`src/rtl/padd_pkg.sv`:
```
// Shared constants and helpers for the pipelined adder/subtractor.
//   PADD_WIDTH / PADD_CHUNK : default operand width and bits per stage
//   padd_mode_e             : sub input encoding (MODE_ADD / MODE_SUB)
//   padd_stages()           : pipeline depth for a given width/chunk pair
package padd_pkg;

  localparam int PADD_WIDTH = 16;
  localparam int PADD_CHUNK = 4;

  typedef enum logic {
    MODE_ADD = 1'b0,
    MODE_SUB = 1'b1
  } padd_mode_e;

  function automatic int padd_stages(input int width, input int chunk);
    return width / chunk;
  endfunction

endpackage

```
`src/rtl/padd_chunk.sv`:
```
// Combinational CHUNK-bit ripple adder used as one pipeline stage.
//   a, b     : chunk operands (b already inverted for subtraction)
//   ci       : carry into bit 0 of the chunk
//   s        : chunk sum
//   co       : carry out of the chunk MSB
//   c_msb_in : carry into the chunk MSB (needed for signed overflow)
module padd_chunk #(
  parameter int CHUNK = 4
) (
  input  logic [CHUNK-1:0] a,
  input  logic [CHUNK-1:0] b,
  input  logic             ci,
  output logic [CHUNK-1:0] s,
  output logic             co,
  output logic             c_msb_in
);

  logic [CHUNK:0] c;

  always_comb begin
    c    = '0;
    s    = '0;
    c[0] = ci;
    for (int i = 0; i < CHUNK; i++) begin
      s[i]   = a[i] ^ b[i] ^ c[i];
      c[i+1] = (a[i] & b[i]) | (c[i] & (a[i] ^ b[i]));
    end
  end

  assign co       = c[CHUNK];
  assign c_msb_in = c[CHUNK-1];

endmodule

```
`src/rtl/padd_pipe.sv`:
```
// Pipelined WIDTH-bit adder/subtractor, CHUNK bits summed per stage.
//   clk, rst_n           : clock, synchronous active-low reset
//   in_valid / in_ready  : operand handshake (a, b, cin, sub)
//   out_valid / out_ready: result handshake (s, cout, ovf)
//   sub=0 : s = a + b + cin ; sub=1 : s = a - b (cin ignored)
//   cout  : carry out of the MSB (1 = no borrow in sub mode)
//   ovf   : signed overflow, carry into MSB xor carry out of MSB
//
// Handshake: a beat transfers on a rising edge where valid && ready.
// The whole pipeline advances together when the output slot is empty or
// being drained (adv); otherwise every stage, bubbles included, holds.
// in_ready is exactly adv, so it is combinational from out_ready.
module padd_pipe
  import padd_pkg::*;
#(
  parameter int WIDTH = PADD_WIDTH,
  parameter int CHUNK = PADD_CHUNK
) (
  input  logic             clk,
  input  logic             rst_n,
  input  logic             in_valid,
  output logic             in_ready,
  input  logic [WIDTH-1:0] a,
  input  logic [WIDTH-1:0] b,
  input  logic             cin,
  input  logic             sub,
  output logic             out_valid,
  input  logic             out_ready,
  output logic [WIDTH-1:0] s,
  output logic             cout,
  output logic             ovf
);

  localparam int STAGES = padd_stages(WIDTH, CHUNK);

  // Stage k registers. a_q/b_q are the skew registers carrying the operand
  // chunks still to be consumed; s_q collects the chunks produced so far.
  logic             v_q   [STAGES];
  logic             c_q   [STAGES];
  logic             ovf_q [STAGES];
  logic [WIDTH-1:0] a_q   [STAGES];
  logic [WIDTH-1:0] b_q   [STAGES];
  logic [WIDTH-1:0] s_q   [STAGES];

  logic             adv;
  logic [WIDTH-1:0] b_eff;
  logic             cin_eff;

  assign adv      = !v_q[STAGES-1] || out_ready;
  assign in_ready = adv;

  // Subtraction is a + ~b + 1: invert b once at the entry, force carry-in.
  assign b_eff   = (sub == MODE_SUB) ? ~b : b;
  assign cin_eff = (sub == MODE_SUB) ? 1'b1 : cin;

  for (genvar k = 0; k < STAGES; k++) begin : g_stage
    logic [WIDTH-1:0] a_in;
    logic [WIDTH-1:0] b_in;
    logic [WIDTH-1:0] s_in;
    logic             c_in;
    logic             v_in;
    logic [CHUNK-1:0] s_chunk;
    logic             co;
    logic             c_msb;
    logic [WIDTH-1:0] s_nx;

    if (k == 0) begin : g_first
      assign a_in = a;
      assign b_in = b_eff;
      assign s_in = '0;
      assign c_in = cin_eff;
      assign v_in = in_valid;
    end else begin : g_next
      assign a_in = a_q[k-1];
      assign b_in = b_q[k-1];
      assign s_in = s_q[k-1];
      assign c_in = c_q[k-1];
      assign v_in = v_q[k-1];
    end

    padd_chunk #(.CHUNK(CHUNK)) u_chunk (
      .a        (a_in[k*CHUNK +: CHUNK]),
      .b        (b_in[k*CHUNK +: CHUNK]),
      .ci       (c_in),
      .s        (s_chunk),
      .co       (co),
      .c_msb_in (c_msb)
    );

    always_comb begin
      s_nx                      = s_in;
      s_nx[k*CHUNK +: CHUNK]    = s_chunk;
    end

    always_ff @(posedge clk) begin
      if (!rst_n) begin
        v_q[k]   <= 1'b0;
        c_q[k]   <= 1'b0;
        ovf_q[k] <= 1'b0;
        a_q[k]   <= '0;
        b_q[k]   <= '0;
        s_q[k]   <= '0;
      end else if (adv) begin
        v_q[k]   <= v_in;
        c_q[k]   <= co;
        // Only meaningful in the last stage, where c_msb is carry into bit WIDTH-1.
        ovf_q[k] <= co ^ c_msb;
        a_q[k]   <= a_in;
        b_q[k]   <= b_in;
        s_q[k]   <= s_nx;
      end
    end
  end

  assign out_valid = v_q[STAGES-1];
  assign s         = s_q[STAGES-1];
  assign cout      = c_q[STAGES-1];
  assign ovf       = ovf_q[STAGES-1];

endmodule

```
`config.mk`:
```
export PLATFORM = asap7
export DESIGN_NAME = padd_pipe
export DESIGN_NICKNAME = d
export VERILOG_FILES = /design/src/rtl/padd_pkg.sv /design/src/rtl/padd_chunk.sv /design/src/rtl/padd_pipe.sv
export SDC_FILE = /design/constraint.sdc
export NUM_CORES = 1
export LEC_CHECK = 0
export BUFFER_PORTS_ARGS = -buffer_cell BUFx4_ASAP7_75t_R
export CAP_MARGIN = 20
export CORE_MARGIN = 3
export CORE_UTILIZATION = 45
export CORNER = BC
export DETAILED_ROUTE_END_ITERATION = 7
export GPL_TIMING_DRIVEN = 0
export PLACE_DENSITY = 0.66
export SLEW_MARGIN = 10
export SYNTH_ARGS = -nofsm -noshare
export SYNTH_HDL_FRONTEND = slang
export SYNTH_SLANG_ARGS = --single-unit
```
`constraint.sdc`:
```
# times in ps, capacitances in fF
create_clock -name clk -period 455 [get_ports clk]
set_clock_uncertainty 20 [all_clocks]
set_input_delay 91 -clock clk [delete_from_list [all_inputs] [get_ports clk]]
set_output_delay 91 -clock clk [all_outputs]
set_load 5 [all_outputs]
```
==> out/results.ini <==
[sta]
grt_setup_unrepaired = no
report.final.hold_viol_count = 0
totalNegativeSetupSlack_ps = 0
worst_slew_pin_slew_ps = 63.2
final.hold.worst_slack_ps = 26.9
timing.max_slew.rel_slack_pct = 80.2
max_freq_ghz = 3.30
maxSlewViolCount = 0
post_route_fraction_of_the_period_consumed_by_the_critical_path_pct = 66.6
min_period_ps = 303
setup_viols_final = 0

[yosys]
post_synth_inst_count = 452
yosys.area_share.adder_pct = 5.15
synth.net_count = 505
post_synthesis_compound_gate_area_fraction_pct = 18.5
async_reset_ff_share_pct = 0
synth_simple_gate_area_share_pct = 14.4
synth_xor_area_share_pct = 4.66
postSynth.topFlopCell = DFFHQNx1
postSynthRegisterBits = 97
synth_comb_area_leader = compound AO/OA/AOI/OAI gates
synth.cell_area_um2 = 62.0
netlist-cell-type-count = 21
synth.yosys.warnings = 1
postSynthAreaPerCell_um2 = 0.137
synth-seq-area-share_pct = 45.7

[worst_setup_path]
worstSetupStartpointType = primary input
worstPathCellList = BUFx4, NOR2x2, INVx4, BUFx3, BUFx4
crit_path_max_fanout = 10
critical-path-max-stage-delay_ps = 26
reg2reg_slack_ps = 202
critical_path_buf_inv_count = 4
worst-endpoint-required_ps = 344
cp-end-kind = primary output
worst_path_most_repeated_cell = BUFx4
top_family_by_delay_on_critical_path = buffers and inverters
worstPathArrival_ps = 192
cell_with_the_largest_stage_delay_on_the_worst_path = BUFx4
timing.setup.critical_path_class = in -> out

[placed_design]
dp_hpwl_um = 990
numPortBuffers = 55
gp_congestion = 0.551
place_area_um2 = 70.0

[floorplanning]
core.rowCount = 42
die_width_um = 17.7
top_level_ports = 58
core_um2 = 132
die_span_y_um = 17.7
floorplan_die_area_um2 = 314
starting_density_of_the_core_pct = 46.8

[flow_run]
maxCapViolCount = 0

[route]
wirelength_um = 1280
wl_m4_um = 131
routed_wire_length_per_instance_um = 2.10
drt-vias-per-instance = 6.61
route.antenna.remaining_nets = 0
drt-m2-wl_um = 496
detail_route.drc_violations = 0
dr_wl_m3_um = 570
num_vias = 4011
initialDrtViolationCount = 134
drt-pass1-iter-count = 4

[global_routing]
global_route.usage.total_pct = 4.93
globalRouteOverflowTotal = 0
grt_max_degree = 16
global_route_wire_length_before_repair_um = 1960
grt_pass1_vias = 3646

[power_and_ir_drop]
power_density_nw_per_um2 = 10000
vdd_drop_max_v = 0.00251
total_leakage_power_nw = 49.6
totalPowerFinal_uw = 725

[clock_tree]
cts_inserted_buffers = 9
clk_root_buffer_cell = BUFx4
clock_path_buffers = 2
cts.sink_count = 97
cts_resized = 0
cts_tree = built
clk-insertion-delay-late_ps = 49
post-cts-setup-buffer-count = 0
clock_tree.htree_level_count = 3
ctsHoldBuffers = 0
clkSlewWorstSetupHoldPaths_ps = 21

[final_layout]
final-seq-area_um2 = 28.3
multi_input_combinational_cell_area_um2 = 26.4
fraction_of_layout_instances_using_a_drive_strength_above_1_pct = 44.7
filler_cell_count = 668
flow.area_growth_from_synthesis_pct = 16.6
design_area_um2 = 72.2
diodes = 0
nNetsFinal = 571

[min_path]
hold_class = reg -> reg

[run_status]
outcome = finished clean

==> cells in the final DEF (no fill, tap or decap) <==
| master | n |
|---|---|
| AND3x1 | 2 |
| BUFx24 | 1 |
| INVx3 | 2 |
| INVx1 | 89 |
| AND2x2 | 3 |
| MAJx2 | 1 |
| BUFx3 | 2 |
| BUFx12f | 1 |
| OR2x2 | 9 |
| FAx1 | 15 |
| OA211x2 | 93 |
| XNOR2x2 | 11 |
| NOR2x2 | 1 |
| BUFx4f | 11 |
| BUFx12 | 2 |
| OA31x2 | 1 |
| INVx4 | 1 |
| XOR2x2 | 7 |
| DFFHQNx1 | 97 |
| NAND2x1 | 85 |
| OA21x2 | 4 |
| BUFx6f | 4 |
| NOR2x1 | 1 |
| BUFx2 | 16 |
| BUFx4 | 64 |
==> worst min-delay path: stages, from the launching register on <==
cell	delay, ps
DFFHQNx1	37
INVx1	7
OA21x2	16
==> cells by family (layout without fill, tap and decap cells) <==
logic type      Yosys count  after routing
compound gates           98             98
xor+xnor                 18             18
fa+ha+maj                16             16
buf+inv                 122            193
flops                    97             97
simple gates            101            101
==> metal layers <==
metal	vias to the layer above	track usage, %	part of all wire (%)
M4	48	2.14	10
M7	-	0	0
M2	2197	10.7	39
M5	0	2.39	6.0
M1	1535	-	-
M6	0	0	0
M3	231	8.93	45
==> synth_stat cells (3+ instances only) <==
library cell	instances	area share, %
BUFx6f	4	0.94
AND2x2	3	0.42
BUFx2	16	1.9
DFFHQNx1	97	46
OR2x2	9	1.3
XOR2x2	7	1.8
INVx1	89	6.3
OA21x2	4	0.66
FAx1	15	4.9
OA211x2	93	18
XNOR2x2	11	2.8
NAND2x1	85	12
BUFx4f	9	1.7
==> final cells by class <==
type,count,area share (%)
Clock buffer,14,2.85
Inverter,90,5.51
Sequential cell,97,39.2
Tap cell,84,3.39
Clock inverter,2,0.202
Buffer,32,4.48
Timing Repair Buffer,55,7.77
Multi-Input combinational cell,233,36.6
==> worst paths after layout <==
check                  start         end  cells past startpoint
setup reg to reg  a_q[1][12]  s_q[3][15]                      9
hold / removal        v_q[2]      v_q[3]                      2
hold reg to reg       v_q[2]      v_q[3]                      2
setup / recovery   out_ready    in_ready                      5
==> power by group <==
group	internal, mW	switching (mW)	leakage (nW)	total, mW
registers	0.354	0.0138	15.7	0.368
clock network	0.119	0.110	1.87	0.229
logic	0.0723	0.0565	32.0	0.129
==> per-stage QoR <==
step | worst slack, ps | utilization, % | cells
2_1_floorplan | 126 | - | 452
3_3_place_gp | 107 | 52.9 | 591
3_5_place_dp | 104 | 52.9 | 591
4_1_cts | 153 | 54.6 | 607
5_1_grt | 147 | 54.6 | 607
6_report | 152 | 54.6 | 607
==> flip-flops by register name, summed over array words and instances (netlist names) <==
signal,flops
a_q,24
b_q,24
c_q,4
ovf_q,1
s_q,40
v_q,4
No activity file was read; power rests on OpenSTA's default activity.
